## src/rtl/sdr_arb_pkg.sv

```systemverilog
// Shared definitions for the SDRAM controller arbiter:
// state encodings, bus widths and SDRAM command codes.
package sdr_arb_pkg;

    localparam int ADDR_BITS = 12;
    localparam int BA_BITS   = 2;

    typedef enum logic [2:0] {
        ARB_INIT  = 3'd0,
        ARB_IDLE  = 3'd1,
        ARB_AREF  = 3'd2,
        ARB_WRITE = 3'd3,
        ARB_READ  = 3'd4
    } arb_state_t;

    // {CS_n, RAS_n, CAS_n, WE_n}
    localparam logic [3:0] CMD_NOP  = 4'b0111;
    localparam logic [3:0] CMD_PRE  = 4'b0010;
    localparam logic [3:0] CMD_AREF = 4'b0001;
    localparam logic [3:0] CMD_ACT  = 4'b0011;
    localparam logic [3:0] CMD_RD   = 4'b0101;
    localparam logic [3:0] CMD_WR   = 4'b0100;

endpackage

```

## src/rtl/sdram_arbiter_if.sv

```systemverilog
// Requester drives and shared SDRAM bus seen by the arbiter.
// slave = arbiter side, master = requesters / bus consumer.
interface sdram_arbiter_if
    import sdr_arb_pkg::*;
#(
    parameter int AW = ADDR_BITS,
    parameter int BW = BA_BITS
);
    logic          init_done;
    logic [3:0]    init_cmd;
    logic [AW-1:0] init_addr;
    logic          aref_req;
    logic          aref_done;
    logic [3:0]    aref_cmd;
    logic [AW-1:0] aref_addr;
    logic          wr_req;
    logic          wr_rel;
    logic [3:0]    wr_cmd;
    logic [AW-1:0] wr_addr;
    logic [BW-1:0] wr_ba;
    logic          rd_req;
    logic          rd_rel;
    logic [3:0]    rd_cmd;
    logic [AW-1:0] rd_addr;
    logic [BW-1:0] rd_ba;
    logic          aref_en;
    logic          wr_en;
    logic          rd_en;
    logic [3:0]    sdram_cmd;
    logic [AW-1:0] sdram_addr;
    logic [BW-1:0] sdram_ba;
    logic          sdram_cke;
    logic [2:0]    arb_state;

    modport slave (
        input  init_done, init_cmd, init_addr,
        input  aref_req, aref_done, aref_cmd, aref_addr,
        input  wr_req, wr_rel, wr_cmd, wr_addr, wr_ba,
        input  rd_req, rd_rel, rd_cmd, rd_addr, rd_ba,
        output aref_en, wr_en, rd_en,
        output sdram_cmd, sdram_addr, sdram_ba, sdram_cke,
        output arb_state
    );

    modport master (
        output init_done, init_cmd, init_addr,
        output aref_req, aref_done, aref_cmd, aref_addr,
        output wr_req, wr_rel, wr_cmd, wr_addr, wr_ba,
        output rd_req, rd_rel, rd_cmd, rd_addr, rd_ba,
        input  aref_en, wr_en, rd_en,
        input  sdram_cmd, sdram_addr, sdram_ba, sdram_cke,
        input  arb_state
    );

endinterface

```

## src/rtl/sdram_arb_rr.sv

```systemverilog
// Two-way round-robin picker between write and read.
// On a tie the side not granted last wins.
module sdram_arb_rr (
    input  logic wr_req,
    input  logic rd_req,
    input  logic last_wr,
    output logic pick_wr,
    output logic pick_rd
);

    // Lone requester always wins; tie goes against last_wr.
    always_comb begin
        pick_wr = wr_req & (~rd_req | ~last_wr);
        pick_rd = rd_req & (~wr_req | last_wr);
    end

endmodule

```

## src/rtl/sdram_arbiter.sv

```systemverilog
// SDRAM bus scheduler: refresh first, then write/read
// round-robin; one-cycle grant pulses, combinational bus mux.
module sdram_arbiter
    import sdr_arb_pkg::*;
#(
    parameter int ADDR_BITS = sdr_arb_pkg::ADDR_BITS,
    parameter int BA_BITS   = sdr_arb_pkg::BA_BITS
) (
    input  logic            sdram_clk,
    input  logic            rst,
    sdram_arbiter_if.slave  bus
);

    arb_state_t state;
    logic       last_wr;
    logic       pick_wr;
    logic       pick_rd;

    sdram_arb_rr u_rr (
        .wr_req  (bus.wr_req),
        .rd_req  (bus.rd_req),
        .last_wr (last_wr),
        .pick_wr (pick_wr),
        .pick_rd (pick_rd)
    );

    // Ownership FSM with registered one-shot grant pulses.
    always_ff @(posedge sdram_clk) begin
        if (rst) begin
            state       <= ARB_INIT;
            last_wr     <= 1'b0;
            bus.aref_en <= 1'b0;
            bus.wr_en   <= 1'b0;
            bus.rd_en   <= 1'b0;
        end else begin
            bus.aref_en <= 1'b0;
            bus.wr_en   <= 1'b0;
            bus.rd_en   <= 1'b0;
            case (state)
                ARB_INIT: begin
                    if (bus.init_done)
                        state <= ARB_IDLE;
                end
                ARB_IDLE: begin
                    if (bus.aref_req) begin
                        state       <= ARB_AREF;
                        bus.aref_en <= 1'b1;
                    end else if (pick_wr) begin
                        state     <= ARB_WRITE;
                        bus.wr_en <= 1'b1;
                        last_wr   <= 1'b1;
                    end else if (pick_rd) begin
                        state     <= ARB_READ;
                        bus.rd_en <= 1'b1;
                        last_wr   <= 1'b0;
                    end
                end
                ARB_AREF: begin
                    if (bus.aref_done)
                        state <= ARB_IDLE;
                end
                ARB_WRITE: begin
                    if (bus.wr_rel)
                        state <= ARB_IDLE;
                end
                ARB_READ: begin
                    if (bus.rd_rel)
                        state <= ARB_IDLE;
                end
                default: state <= ARB_INIT;
            endcase
        end
    end

    // Route the current owner's drive onto the SDRAM bus.
    always_comb begin
        bus.sdram_cmd  = CMD_NOP;
        bus.sdram_addr = '0;
        bus.sdram_ba   = '0;
        case (state)
            ARB_INIT: begin
                bus.sdram_cmd  = bus.init_cmd;
                bus.sdram_addr = bus.init_addr;
            end
            ARB_AREF: begin
                bus.sdram_cmd  = bus.aref_cmd;
                bus.sdram_addr = bus.aref_addr;
            end
            ARB_WRITE: begin
                bus.sdram_cmd  = bus.wr_cmd;
                bus.sdram_addr = bus.wr_addr;
                bus.sdram_ba   = bus.wr_ba;
            end
            ARB_READ: begin
                bus.sdram_cmd  = bus.rd_cmd;
                bus.sdram_addr = bus.rd_addr;
                bus.sdram_ba   = bus.rd_ba;
            end
            default: ;
        endcase
    end

    assign bus.sdram_cke = 1'b1;
    assign bus.arb_state = state;

endmodule
```

## src/flat_wrapper.sv

```systemverilog
// flat-port wrapper written by rule: the top's interface ports become plain ports
module sdram_arbiter_flat import sdr_arb_pkg::*;
#(
    parameter int ADDR_BITS = sdr_arb_pkg::ADDR_BITS,
    parameter int BA_BITS   = sdr_arb_pkg::BA_BITS
)
  (sdram_clk, rst, bus_init_done, bus_init_cmd, bus_init_addr, bus_aref_req, bus_aref_done, bus_aref_cmd, bus_aref_addr, bus_wr_req, bus_wr_rel, bus_wr_cmd, bus_wr_addr, bus_wr_ba, bus_rd_req, bus_rd_rel, bus_rd_cmd, bus_rd_addr, bus_rd_ba, bus_aref_en, bus_wr_en, bus_rd_en, bus_sdram_cmd, bus_sdram_addr, bus_sdram_ba, bus_sdram_cke, bus_arb_state);
  sdram_arbiter_if bus_i ();
  input  logic sdram_clk;
  input  logic rst;
  input wire logic [$bits(bus_i.init_done)-1:0] bus_init_done;
  input wire logic [$bits(bus_i.init_cmd)-1:0] bus_init_cmd;
  input wire logic [$bits(bus_i.init_addr)-1:0] bus_init_addr;
  input wire logic [$bits(bus_i.aref_req)-1:0] bus_aref_req;
  input wire logic [$bits(bus_i.aref_done)-1:0] bus_aref_done;
  input wire logic [$bits(bus_i.aref_cmd)-1:0] bus_aref_cmd;
  input wire logic [$bits(bus_i.aref_addr)-1:0] bus_aref_addr;
  input wire logic [$bits(bus_i.wr_req)-1:0] bus_wr_req;
  input wire logic [$bits(bus_i.wr_rel)-1:0] bus_wr_rel;
  input wire logic [$bits(bus_i.wr_cmd)-1:0] bus_wr_cmd;
  input wire logic [$bits(bus_i.wr_addr)-1:0] bus_wr_addr;
  input wire logic [$bits(bus_i.wr_ba)-1:0] bus_wr_ba;
  input wire logic [$bits(bus_i.rd_req)-1:0] bus_rd_req;
  input wire logic [$bits(bus_i.rd_rel)-1:0] bus_rd_rel;
  input wire logic [$bits(bus_i.rd_cmd)-1:0] bus_rd_cmd;
  input wire logic [$bits(bus_i.rd_addr)-1:0] bus_rd_addr;
  input wire logic [$bits(bus_i.rd_ba)-1:0] bus_rd_ba;
  output wire logic [$bits(bus_i.aref_en)-1:0] bus_aref_en;
  output wire logic [$bits(bus_i.wr_en)-1:0] bus_wr_en;
  output wire logic [$bits(bus_i.rd_en)-1:0] bus_rd_en;
  output wire logic [$bits(bus_i.sdram_cmd)-1:0] bus_sdram_cmd;
  output wire logic [$bits(bus_i.sdram_addr)-1:0] bus_sdram_addr;
  output wire logic [$bits(bus_i.sdram_ba)-1:0] bus_sdram_ba;
  output wire logic [$bits(bus_i.sdram_cke)-1:0] bus_sdram_cke;
  output wire logic [$bits(bus_i.arb_state)-1:0] bus_arb_state;
  assign bus_i.init_done = bus_init_done;
  assign bus_i.init_cmd = bus_init_cmd;
  assign bus_i.init_addr = bus_init_addr;
  assign bus_i.aref_req = bus_aref_req;
  assign bus_i.aref_done = bus_aref_done;
  assign bus_i.aref_cmd = bus_aref_cmd;
  assign bus_i.aref_addr = bus_aref_addr;
  assign bus_i.wr_req = bus_wr_req;
  assign bus_i.wr_rel = bus_wr_rel;
  assign bus_i.wr_cmd = bus_wr_cmd;
  assign bus_i.wr_addr = bus_wr_addr;
  assign bus_i.wr_ba = bus_wr_ba;
  assign bus_i.rd_req = bus_rd_req;
  assign bus_i.rd_rel = bus_rd_rel;
  assign bus_i.rd_cmd = bus_rd_cmd;
  assign bus_i.rd_addr = bus_rd_addr;
  assign bus_i.rd_ba = bus_rd_ba;
  assign bus_aref_en = bus_i.aref_en;
  assign bus_wr_en = bus_i.wr_en;
  assign bus_rd_en = bus_i.rd_en;
  assign bus_sdram_cmd = bus_i.sdram_cmd;
  assign bus_sdram_addr = bus_i.sdram_addr;
  assign bus_sdram_ba = bus_i.sdram_ba;
  assign bus_sdram_cke = bus_i.sdram_cke;
  assign bus_arb_state = bus_i.arb_state;
  sdram_arbiter #(.ADDR_BITS(ADDR_BITS), .BA_BITS(BA_BITS)) u_core (.sdram_clk(sdram_clk), .rst(rst), .bus(bus_i));
endmodule
```

## config.mk

```make
export PLATFORM = asap7
export DESIGN_NAME = sdram_arbiter_flat
export DESIGN_NICKNAME = d
export VERILOG_FILES = /design/src/rtl/sdr_arb_pkg.sv /design/src/rtl/sdram_arbiter_if.sv /design/src/rtl/sdram_arb_rr.sv /design/src/rtl/sdram_arbiter.sv /design/src/flat_wrapper.sv
export SDC_FILE = /design/constraint.sdc
export NUM_CORES = 1
export LEC_CHECK = 0
export BUFFER_PORTS_ARGS = -buffer_cell BUFx4_ASAP7_75t_R
export CAP_MARGIN = 20
export CORE_MARGIN = 1
export CORE_UTILIZATION = 41
export CORNER = TC
export DETAILED_ROUTE_END_ITERATION = 10
export GPL_TIMING_DRIVEN = 0
export PLACE_DENSITY = 0.87
export SYNTH_ARGS = -nofsm -noshare
export SYNTH_HDL_FRONTEND = slang
export SYNTH_SLANG_ARGS = --single-unit
```

## constraint.sdc

```tcl
# times in ps, capacitances in fF
create_clock -name sdram_clk -period 550 [get_ports sdram_clk]
set_clock_uncertainty 10 [all_clocks]
set_input_delay 82.5 -clock sdram_clk [delete_from_list [all_inputs] [get_ports sdram_clk]]
set_output_delay 82.5 -clock sdram_clk [all_outputs]
set_load 10 [all_outputs]
```

# Word-level counts from Yosys, hierarchy flattened
# Cells that the tools add are included.
dict set report word_totals {
  word_cells 46
  regBits 7
  out_inout_bits 25
  inputBits 77
}
dict set report op_classes {
  n_mux 16
  bitwise_logic 9
  n_eq_ne 9
  n_reduce_logical 7
}
# cell count
set ops {}
lappend ops {{one-hot mux 12 bit (4 select lines)} 1}
lappend ops {{two-way mux 3 bit} 7}
lappend ops {{one-hot mux 4 bit (4 select lines)} 1}
lappend ops {{one-hot mux 3 bit (5 select lines)} 1}
lappend ops {{inequality test 2 bit (second input constant)} 4}
lappend ops {{equality test 3 x 2 -> 1 bit (second input constant)} 2}
lappend ops {{two-way mux 1 bit} 5}
lappend ops {{NOT 1 bit} 5}
lappend ops {{AND reduction 5 bit} 1}
lappend ops {{inequality test 4 x 2 -> 1 bit (second input constant)} 1}
lappend ops {{one-hot mux 2 bit (2 select lines)} 1}
lappend ops {{OR reduction 4 bit} 1}
lappend ops {{equality test 3 x 1 -> 1 bit (second input constant)} 1}
lappend ops {{equality test 3 bit (second input constant)} 1}
lappend ops {{zero test 3 bit} 1}
lappend ops {{AND reduction 3 bit} 1}
lappend ops {{OR reduction 3 bit} 1}
lappend ops {{bitwise AND 1 bit} 2}
lappend ops {{OR 1 bit} 2}
lappend ops {{nonzero test 2 bit} 1}
lappend ops {{OR reduction 2 bit} 1}

# Longest topological paths before layout
# Gate-level depths: netlist of run 1.
dict set report logic_depth {
  ltp_word 7
  depth_mapped 6
  depth_no_buf 4
}

# Cells and area by module
# A second synthesis of run 1 with hierarchy kept.
dict set report hier_totals {
  hier_cells 124
  area_unflattened_um2 13.880
}
# module cells_per_inst area_per_inst_um2 seq_area_each_um2 n_inst
set by_module_without_submodules {}
lappend by_module_without_submodules {sdram_arbiter 121 13.603 2.041 1}
lappend by_module_without_submodules {sdram_arb_rr 3 0.277 0.000 1}

# Worst setup path before layout of run 1
# OpenSTA, ideal clock, no wires.
dict set report synth_path {
  path_kind {flip-flop to output port}
  start {register u_core.state[1] (netlist: u_core.bus.arb_state[1])}
  end {output bus_sdram_addr[0]}
  n_path_buf 2
  t_arrival_ps 234.2
  setup_slack_ps 223.3
  path_stages_with_launch 6
  required_ps 457.5
  cell_sequence {DFFHQNx1 BUFx6f NOR2x2 AND2x2 BUFx2 AO221x1}
}
dict set report synth_between {
  elab_chain_len 2
  word_cells_on_any_way 5
  cone_classes {3 x eq/ne; 1 x mux; 1 x reduce/logical}
}
# item line_no
set synth_lines {}
lappend synth_lines {{from (decl)} sdram_arbiter.sv:14} ;# arb_state_t state;
lappend synth_lines {{from (signal assigned)} sdram_arbiter.sv:30} ;# state <= ARB_INIT;
lappend synth_lines {{from (signal assigned)} sdram_arbiter.sv:42} ;# state <= ARB_IDLE;
lappend synth_lines {{from (signal assigned)} sdram_arbiter.sv:46} ;# state <= ARB_AREF;
lappend synth_lines {{equality test 3 bit (tied with other cells)} sdram_arbiter.sv:80} ;# case (state)
lappend synth_lines {{one-hot mux 12 bit (4 select lines) (*)} sdram_arbiter.sv:80}
lappend synth_lines {{to (decl)} flat_wrapper.sv:32} ;# output wire logic [$bits(bus_i.sdram_addr)-1:0] bus_sdram_addr;
# Every way passes the cells marked *; elsewhere a longest branch is shown, timed or not.

# Worst setup path after layout of run 1
dict set report layout_path {
  start {register u_core.state[1] (netlist: u_core.bus.arb_state[1])}
  end {output bus_sdram_ba[0]}
}
dict set report layout_between {
  elab_chain_len 2
  word_cells_on_any_way 3
  cone_classes {2 x eq/ne; 1 x mux}
}
# item line_no
set layout_lines {}
lappend layout_lines {{equality test 3 bit or equality test 3 x 2 -> 1 bit (tied branches)} sdram_arbiter.sv:80}
lappend layout_lines {{one-hot mux 2 bit (2 select lines) (*)} sdram_arbiter.sv:80}
lappend layout_lines {{to (decl)} flat_wrapper.sv:33} ;# output wire logic [$bits(bus_i.sdram_ba)-1:0] bus_sdram_ba;
# Marked as above.

==> out/results.env, run 1 <==
NETLIST-CELL-TYPE-COUNT=34
NUMBER_OF_POST_CTS_SETUP_REPAIR_BUFFERS=0
PLACED_CELL_AREA_UM2=24.6
N_ANTENNA_CELL=0
DETAIL_ROUTE.VIAS_PER_CELL=7.09
NETS=290
CLOCK_TREE_FROM_TRITONCTS='built'
POST_SYNTH_MAIN_AREA_CONTRIBUTORS='AO221x1 18%, DFFHQNx1 15%, AO32x1 15%'
YOSYS.AREA.TOP_TYPE_SHARE_PCT=17.6
SYN_AVG_CELL_AREA_UM2=0.123
REPORT.FINAL.SETUP_VIOL=0
GRT_PASS1_VIAS=1750
DRC_ERRORS=0
CTS_MAX_PATH_BUFS=2
KIND_OF_CAPTURE_POINT_OF_THE_WORST_SETUP_PATH='primary output'
HTREEDEPTH=1
CTS_MADE_BUFFERS=3
GRT_USE_TOTAL_PCT=11.1
DATA_REQUIRED_TIME_AT_THE_WORST_ENDPOINT_PS=458
POST_CTS.RESIZED_INSTANCES=0
CLKLATENCYLATEPIN_PS=39
ROUTE.FINAL.WIRE_LENGTH_UM=545
DETAIL_ROUTE.WL_PER_CELL_UM=2.16
SYNTH.NET_COUNT=185
ROUTABILITYCONGESTION=0.538
FINAL_CORE_UTILIZATION_PCT=82.2
SYNTHMOSTINSTANTIATEDCELL='AO32x1'
CLOCK_SINK_COUNT=7
WORST_IR_DROP_VDD_V=0.00461
FINALINSTANCEAREA_UM2=24.9
WIRE_LENGTH_OF_THE_FIRST_GLOBAL_ROUTING_PASS_UM=831
POWER_DENSITY_nW_PER_UM2=6640
REPORT.FINAL.HOLD_VIOL_COUNT=0
CRIT_TYPE='flop to primary output'
WORSTMARGINPINSLEW_PS=58.7
PLACEDCELLCOUNT=248
GRT_SETUP_UNREPAIRED='no'
OUTCOME='completed'
SYNTH.YOSYS.WARNINGS=1
FMAX_MHz=2580
SYNTHTOPCELLSBYCOUNT='17 x AO32x1, 16 x AO221x1'
WORST-ENDPOINT-ARRIVAL_PS=295
START_UTIL_PCT=43.8
POST-ROUTE-PERIOD-UTIL_PCT=70.4
FINALMAXSLEWVIOLATIONS=0
DRT_PASS1_ITERATIONS=4
HOLD_CLASS='primary input to flop'
MAX_CAP_VIOLATIONS=0
FLOW.AREA_GROWTH_FROM_SYNTHESIS_PCT=87.9
HOLD-WORST-SLACK_PS=50.3
SYN-INSTANCE-COUNT=108
FLOORPLAN.ROWS=20
DIE_AREA_UM2=59.1
CHIPWIDTH_UM=7.69
POST_CTS_HOLD_BUFFER_COUNT=0
DIE_HEIGHT_UM=7.69
POSTLAYOUTSETUPSLACKWORST_PS=163
SYNTHARSTFLOPSHARE_PCT=0
WORSTPATHMAXFANOUT=10
INITIALDRTVIOLATIONCOUNT=42
TOTAL_POWER_mW=0.165
DOMINANTREGCELLSYNTH='DFFHQNx1'
PROPORTION_OF_LAYOUT_CELLS_WITH_A_DRIVE_SUFFIX_ABOVE_1_PCT=64.6
CLK_PIN_SLEW_WORST_PATHS_PS=18
YS_FF_LATCH=7
IO_PINS=102
SYNTHDOMINANTAREACELLTYPE='AO221x1'
POWER.LEAKAGE_nW=24.3
SYNTH_SEQUENTIAL_AREA_RATIO_PCT=15.4
CP-START-KIND='flop'
MAXSLEWHEADROOM_PCT=81.7
ANT_NETS=0
PERIOD_NEEDED_PS=387
FINAL_CELL_COUNT_NO_FILL=252
COREAREA_UM2=30.3
IO_BUFFER_COUNT=100
DP_WORST_SLACK_PS=209
CTS.ROOT.BUFFER_CELL='BUFx2'
TNS_PS=0
GRT_REMAINING_OVERFLOW=0
SYN-CELL-AREA_UM2=13.3
POST-DP-HPWL_UM=478
LARGEST_NET_DEGREE_AT_THE_START_OF_GLOBAL_ROUTING=11
VIAS=1787
report_power, final:
group          switching, mW  total (mW)  internal, mW
combinational         0.0748       0.133        0.0582
clock                0.00602      0.0133       0.00732
sequential           0.00148      0.0191        0.0176
layout make-up:
| cell class | count | area [um^2] |
|---|---|---|
| multi-input cells | 80 | 9.46 |
| flip-flops and latches | 7 | 2.04 |
| tie cells | 1 | 0.0437 |
| well taps | 40 | 1.17 |
| inverters | 10 | 0.510 |
| repair buffers | 100 | 10.2 |
| plain buffers | 10 | 1.21 |
| fillers | 162 | 5.39 |
| clock buffers | 4 | 0.292 |
flip-flops by register name, indices dropped and copies added, names as in the netlist:
register              cells
u_core.bus.aref_en        1
u_core.bus.wr_en          1
u_core.last_wr            1
u_core.bus.arb_state      3
u_core.bus.rd_en          1
placed cells by master (no fill, tap or decap), drive strengths merged, types with 2 or more instances in the layout:
cell type	n
AOI211	2
BUF	114
NOR2	5
INV	10
AND2	8
AND3	4
NAND2	4
AO21	7
OR2	3
AO32	17
AO221	16
OA211	3
DFFHQN	7
logic make-up (layout without fill, tap and decap cells):
family / Yosys count / count (layout) / synth area share, %
other: 1 / 1 / 0.330
flip-flops: 7 / 7 / 15.4
buffers and inverters: 20 / 124 / 13.0
AND/OR/NAND/NOR: 29 / 29 / 21.9
AO/OA/AOI/OAI: 51 / 51 / 49.5
layer usage:
metal  track usage, %  routed length [um]  vias to the layer above
M7                  0                   0                        -
M3               23.2                 256                      210
M1                  -                   -                      651
M5               7.50                  79                        0
M6                  0                   0                        0
M2               20.4                 147                      844
M4               3.18                  62                       82
worst paths after layout:
kind	start	endpoint	slack (ps)	depth (start not counted)
max	u_core.bus.arb_state[1]	bus_sdram_ba[0]	163	6
min	rst	u_core.last_wr	50	2
min reg2reg	u_core.last_wr	u_core.last_wr	65	2
max reg2reg	u_core.bus.arb_state[1]	u_core.bus.arb_state[0]	312	4
worst max-delay path, cell delays in order (launching register included):
cell	delay, ps
DFFHQNx1	74
BUFx6f	33
NOR2x2	14
AND2x2	29
BUFx2	32
AO32x1	34
BUFx4	36
(Power assumes the default switching activity.)
==> inputs of run 2 (changes only) <==
- CORE_UTILIZATION: 41 -> 35
- PLACE_DENSITY: 0.87 -> 0.79
- clock period: 550 -> 350 ps (I/O delays scaled with it)
==> run 2 against run 1 <==
Effect of this change: first-iteration DRC count increased by 98%; utilization is 12 points lower; setup slack lost 160 ps; critical path depth stayed put; global-route usage down 0.96 points; hold slack got worse by 28 ps; via count decreased by 2.0%; die area is 13% higher; sequential power is 53% higher; combinational power rose by 60%; sequential share of layout area down 0.11 points; register-to-register slack got worse by 190 ps; highest routed layer unchanged.
==> out/results.env, run 2 (synthesis results as in run 1) <==
WIRE_LENGTH_OF_THE_FIRST_GLOBAL_ROUTING_PASS_UM=851  # was 831 um
NETS=292  # was 290
M3ROUTEDLENGTH_UM=276  # was 256 um
PERIOD_NEEDED_PS=344
WORST_IR_DROP_VDD_V=0.00301  # was 0.00461 V
LARGEST_NET_DEGREE_AT_THE_START_OF_GLOBAL_ROUTING=11  # unchanged
KIND_OF_CAPTURE_POINT_OF_THE_WORST_SETUP_PATH='primary output'  # unchanged
TIMING.HOLD.WORST_PATH_DEPTH=2  # unchanged
REGISTER_AREA_UM2=2.06  # was 2.04 um^2
CTS_MAX_PATH_BUFS=2  # unchanged
OUTCOME='completed'  # unchanged
WL_M4_UM=57  # was 62 um
WORST-ENDPOINT-ARRIVAL_PS=281  # was 295 ps
DRC_ERRORS=0  # unchanged
DIE_AREA_UM2=66.5  # was 59.1 um^2
POSTLAYOUTSETUPSLACKWORST_PS=6.01  # was 163 ps
REPORT.FINAL.HOLD_VIOL_COUNT=0  # unchanged
WORSTMARGINPINSLEW_PS=48.2  # was 58.7 ps
FINAL_CORE_UTILIZATION_PCT=70.2  # was 82.2%
WORSTPATHMAXFANOUT=10  # unchanged
CHIPWIDTH_UM=8.16  # was 7.69 um
LAYOUT.FILLER_CELLS=229  # was 162
CLOCK_SINK_COUNT=7  # unchanged
CLOCK_TREE_FROM_TRITONCTS='built'  # unchanged
POWER_DENSITY_nW_PER_UM2=10300  # was 6640 nW/um^2
DETAIL_ROUTE.VIAS_PER_CELL=6.79  # was 7.09
INITIALDRTVIOLATIONCOUNT=83  # was 42
WL_M2_UM=154  # was 147 um
PROPORTION_OF_LAYOUT_CELLS_WITH_A_DRIVE_SUFFIX_ABOVE_1_PCT=65.4  # was 64.6%
HOLD_CLASS='primary input to flop'  # unchanged
GRT_USE_TOTAL_PCT=10.2  # was 11.1%
DP_WORST_SLACK_PS=36.3  # was 209 ps
CTS_MADE_BUFFERS=3  # unchanged
MAX_CAP_VIOLATIONS=0  # unchanged
CTS.ROOT.BUFFER_CELL='BUFx2'  # unchanged
POST-DP-HPWL_UM=474  # was 478 um
TNS_PS=0  # unchanged
IO_PINS=102  # unchanged
FMAX_MHz=2910
POWER.LEAKAGE_nW=25.2  # was 24.3 nW
GRT_SETUP_UNREPAIRED='no'  # unchanged
CLKLATENCYLATEPIN_PS=37  # was 39 ps
CRIT_TYPE='flop to primary output'  # unchanged
REGTOREGSETUPSLACK_PS=124  # was 312 ps
DIE_HEIGHT_UM=8.16  # was 7.69 um
FLOORPLAN.ROWS=22  # was 20
LARGEST_REGISTER_FF_COUNT=3  # unchanged
START_UTIL_PCT=36.6  # was 43.8%
GRT_PASS1_VIAS=1730  # was 1,750
DRT_PASS1_ITERATIONS=4  # unchanged
FLOW.AREA_GROWTH_FROM_SYNTHESIS_PCT=91.8  # was 87.9%
REPORT.FINAL.SETUP_VIOL=0  # unchanged
VIAS=1752  # was 1,787
GRT_REMAINING_OVERFLOW=0  # unchanged
DATA_REQUIRED_TIME_AT_THE_WORST_ENDPOINT_PS=288  # was 458 ps
TOPROUTINGLAYERUSED='M5'  # unchanged
ROUTABILITYCONGESTION=0.580  # was 0.538
CLK_PIN_SLEW_WORST_PATHS_PS=16  # was 18 ps
HOLD-WORST-SLACK_PS=22.2  # was 50.3 ps
MAXSLEWHEADROOM_PCT=84.9  # was 81.7%
N_ANTENNA_CELL=0  # unchanged
HTREEDEPTH=1  # unchanged
MOSTFREQUENTLAYOUTCELLS='93 x BUFx4, 17 x AO32x1, 16 x AO221x1'  # was 100 x BUFx4, 17 x AO32x1, 16 x AO221x1
POST-ROUTE-PERIOD-UTIL_PCT=98.3
DETAIL_ROUTE.WL_PER_CELL_UM=2.16  # about the same
LEADING_CELL_TYPE_IN_THE_LAYOUT_FILL_AND_TAPS_EXCLUDED='BUFx4'  # unchanged
ROUTE.FINAL.WIRE_LENGTH_UM=556  # was 545 um
COREAREA_UM2=36.2  # was 30.3 um^2
ANT_NETS=0  # unchanged
FINALMAXSLEWVIOLATIONS=0  # unchanged
AREA_TAKEN_BY_MULTI_INPUT_LOGIC_GATES_UM2=9.46  # unchanged
IO_BUFFER_COUNT=100  # unchanged
CP-START-KIND='flop'  # unchanged
R2R_CELLS=5  # was 4
-- run 2: metrics by stage --
stage	area, um^2	instances	power [mW]
final	25.4	258	0.263
after global routing	25.4	258	0.270
after detailed placement	24.8	252	0.240
after floorplan	13.3	108	0.175
after CTS	25.2	257	0.261
after global placement	24.8	252	0.238
-- run 2: power by group --
group	internal (mW)	switching, mW	leakage, nW	total [mW]
combinational	0.0938	0.120	23.3	0.213
sequential	0.0278	0.00153	1.60	0.0293
clock	0.0115	0.00872	0.273	0.0202
total	0.133	0.130	25.2	0.263
-- run 2: final timing paths --
path | startpoint | endpoint
setup / recovery | u_core.bus.arb_state[1] | bus_sdram_addr[1]
hold / removal | rst | u_core.last_wr
setup reg to reg | u_core.bus.arb_state[1] | u_core.bus.arb_state[2]
hold reg to reg | u_core.last_wr | u_core.last_wr
-- run 2: what timing repair did --
action / 4_1_cts / 5_1_grt
resized for setup: 1 / 9
setup buffers: 1 / 1
hold buffers: 0 / 0
pin swaps: 0 / 1
setup endpoints to repair: 17 / 13
-- run 2: final cells by class --
cell class,instances,share of cell area (%)
well taps,44,5.04
inverters,10,2.01
clock buffers,4,1.15
flip-flops and latches,7,8.08
repair buffers,102,41.7
multi-input cells,80,37.2
plain buffers,10,4.70
tie cells,1,0.172
-- run 2: critical path, stage by stage (launching register included) --
cell      delay (ps)
DFFHQNx2          68
BUFx6f            25
AND2x4            23
BUFx3             27
AO32x1            34
AO221x1           30
BUFx4             36
-- run 2: layer usage --
| metal | global-route usage, % | vias up |
|---|---|---|
| M6 | 0 | 0 |
| M3 | 22.5 | 166 |
| M5 | 5.98 | 0 |
| M4 | 3.10 | 82 |
| M1 | - | 655 |
| M2 | 17.9 | 849 |
| M7 | 0 | - |
==> inputs of run 3 (changes only) <==
- PLACE_DENSITY: 0.79 -> 0.77
- SKIP_LAST_GASP: unset -> 1
- SLEW_MARGIN: unset -> 20
==> run 3 against run 2 <==
Effect of this change: wire length did not move; design area did not move; setup slack worse by 3.4 ps; non-clock buffer count is 1 higher; sequential power about the same; die area unchanged; sequential cell count unchanged; first-iteration DRC count decreased by 47%; largest power group unchanged; highest routed layer unchanged.
==> out/results.env, run 3 (synthesis results as in run 1) <==
OUTCOME='completed'  # unchanged
CRIT_TYPE='flop to primary output'  # unchanged
DRC_ERRORS=0  # unchanged
MAXSLEWHEADROOM_PCT=85.3  # was 84.9%
CTS.ROOT.BUFFER_CELL='BUFx2'  # unchanged
N_ANTENNA_CELL=0  # unchanged
WORST_REG2REG_PATH_STARTPOINT='u_core.bus.arb_state[0]'  # was u_core.bus.arb_state[1]
LARGEST_REGISTER_FF_COUNT=3  # unchanged
FINALINSTANCEAREA_UM2=25.4  # unchanged
GRT_SETUP_UNREPAIRED='yes'  # was no
ROUTE.FINAL.WIRE_LENGTH_UM=556  # unchanged
POST-ROUTE-PERIOD-UTIL_PCT=99.2  # was 98.3%
NETS=293  # was 292
CLOCK_TREE_FROM_TRITONCTS='built'  # unchanged
CTS_MADE_BUFFERS=3  # unchanged
WORSTPATHMAXFANOUT=10  # unchanged
WORST-ENDPOINT-ARRIVAL_PS=285  # was 281 ps
START_UTIL_PCT=36.6  # unchanged
ANT_NETS=0  # unchanged
HOLD_CLASS='primary input to flop'  # unchanged
FINALMAXSLEWVIOLATIONS=0  # unchanged
PROPORTION_OF_LAYOUT_CELLS_WITH_A_DRIVE_SUFFIX_ABOVE_1_PCT=65.1  # was 65.4%
MOSTFREQUENTLAYOUTCELLS='95 x BUFx4, 17 x AO32x1, 16 x AO221x1'  # was 93 x BUFx4, 17 x AO32x1, 16 x AO221x1
POST-DP-HPWL_UM=487  # was 474 um
PERIOD_NEEDED_PS=347  # was 344 ps
LEADING_CELL_TYPE_IN_THE_LAYOUT_FILL_AND_TAPS_EXCLUDED='BUFx4'  # unchanged
DETAIL_ROUTE.VIAS_PER_CELL=6.78  # was 6.79
LARGEST_NET_DEGREE_AT_THE_START_OF_GLOBAL_ROUTING=11  # unchanged
IO_BUFFER_COUNT=100  # unchanged
DIE_HEIGHT_UM=8.16  # unchanged
DRT_PASS1_ITERATIONS=4  # unchanged
COREAREA_UM2=36.2  # unchanged
CLKLATENCYLATEPIN_PS=37  # about the same
VIAS=1756  # was 1,752
GRT_USE_TOTAL_PCT=10.1  # was 10.2%
FLOORPLAN.ROWS=22  # unchanged
CP-START-KIND='flop'  # unchanged
GRT_REMAINING_OVERFLOW=0  # unchanged
WIRE_LENGTH_OF_THE_FIRST_GLOBAL_ROUTING_PASS_UM=842  # was 851 um
REPORT.FINAL.SETUP_VIOL=0  # unchanged
IO_PINS=102  # unchanged
CHIPWIDTH_UM=8.16  # unchanged
PLACED_CELL_AREA_UM2=24.8  # unchanged
WORSTHOLDSTART='rst'  # unchanged
WL_M4_UM=43  # was 57 um
CRITPATHLAUNCH='u_core.bus.arb_state[0]'  # was u_core.bus.arb_state[1]
CLOCK_SINK_COUNT=7  # unchanged
DATA_REQUIRED_TIME_AT_THE_WORST_ENDPOINT_PS=288  # about the same
CTS_MAX_PATH_BUFS=2  # unchanged
HTREEDEPTH=1  # unchanged
REPORT.FINAL.HOLD_VIOL_COUNT=0  # unchanged
WL_M2_UM=166  # was 154 um
GRT_PASS1_VIAS=1684  # was 1,730
DIE_AREA_UM2=66.5  # unchanged
ROUTABILITYCONGESTION=0.570  # was 0.580
WORSTMARGINPINSLEW_PS=47.1  # was 48.2 ps
DETAIL_ROUTE.WL_PER_CELL_UM=2.15  # was 2.16 um
POWER.LEAKAGE_nW=25.1  # was 25.2 nW
KIND_OF_CAPTURE_POINT_OF_THE_WORST_SETUP_PATH='primary output'  # unchanged
HOLD-WORST-SLACK_PS=21.4  # was 22.2 ps
FMAX_MHz=2880  # was 2910 MHz
MAX_CAP_VIOLATIONS=0  # unchanged
POWER_DENSITY_nW_PER_UM2=10300  # about the same
FLOW.AREA_GROWTH_FROM_SYNTHESIS_PCT=91.8  # unchanged
WORST_IR_DROP_VDD_V=0.00269  # was 0.00301 V
INITIALDRTVIOLATIONCOUNT=44  # was 83
M3ROUTEDLENGTH_UM=248  # was 276 um
CLK_PIN_SLEW_WORST_PATHS_PS=16  # about the same
## run 3: changes by cell type in the layout (fill, tap and decap cells not counted)
cell      before  now
BUFx12f        0    1
DFFHQNx2       1    0
BUFx2          6    7
BUFx12         1    0
BUFx6f         5    4
DFFHQNx1       6    7
BUFx4f         8    6
BUFx3          3    4
BUFx4         93   95
## run 3: power breakdown
part	internal [mW]	switching (mW)
Sequential	0.0277	0.00179
Combinational	0.0938	0.119
Clock	0.0115	0.00865
Total	0.133	0.130
## run 3: layout make-up
type	count	area, um^2
plain buffers	10	1.21
tie cells	1	0.0437
repair buffers	103	10.6
flip-flops and latches	7	2.04
multi-input cells	80	9.46
fillers	216	10.8
well taps	44	1.28
clock buffers	4	0.292
inverters	10	0.510
## run 3: final timing paths
check,end,slack (ps),depth (start not counted)
min,u_core.last_wr,21,2
max,bus_sdram_addr[5],3,7
min reg2reg,u_core.last_wr,65,2
max reg2reg,u_core.bus.arb_state[2],120,5
## run 3: layer usage
metal	vias to the layer above	GRT usage, %	part of all wire, %
M2	850	18.2	30
M5	0	9.36	17
M4	81	2.60	7.7
M6	0	0	0
M3	168	19.7	45
M7	-	0	0
M1	657	-	-
## run 3: worst max-delay path, stage by stage (launching register included)
cell and delay [ps]:
DFFHQNx1 60, BUFx12f 27, NAND2x2 19, NOR2x2 17, BUFx6f 22, AO32x1 30
AO221x1 31, BUFx4 36
## run 3: timing repair
item,CTS,global route
pin swaps,0,1
hold buffers,0,0
endpoints found under the setup margin,12,14
gates resized for setup,0,5
setup buffers,1,2
## run 3: metrics by stage
stage | power (mW) | setup slack [ps] | std cells | utilization (%) | setup TNS (ps)
4_1_cts | 0.260 | 2.53 | 257 | 69.3 | 0
5_1_grt | 0.269 | -3.57 | 259 | 70.2 | -5.89
3_5_place_dp | 0.240 | 37.6 | 252 | 68.3 | 0
6_report | 0.263 | 2.63 | 259 | 70.2 | 0
3_3_place_gp | 0.238 | 38.4 | 252 | 68.3 | 0
2_1_floorplan | 0.175 | 53.3 | 108 | - | 0
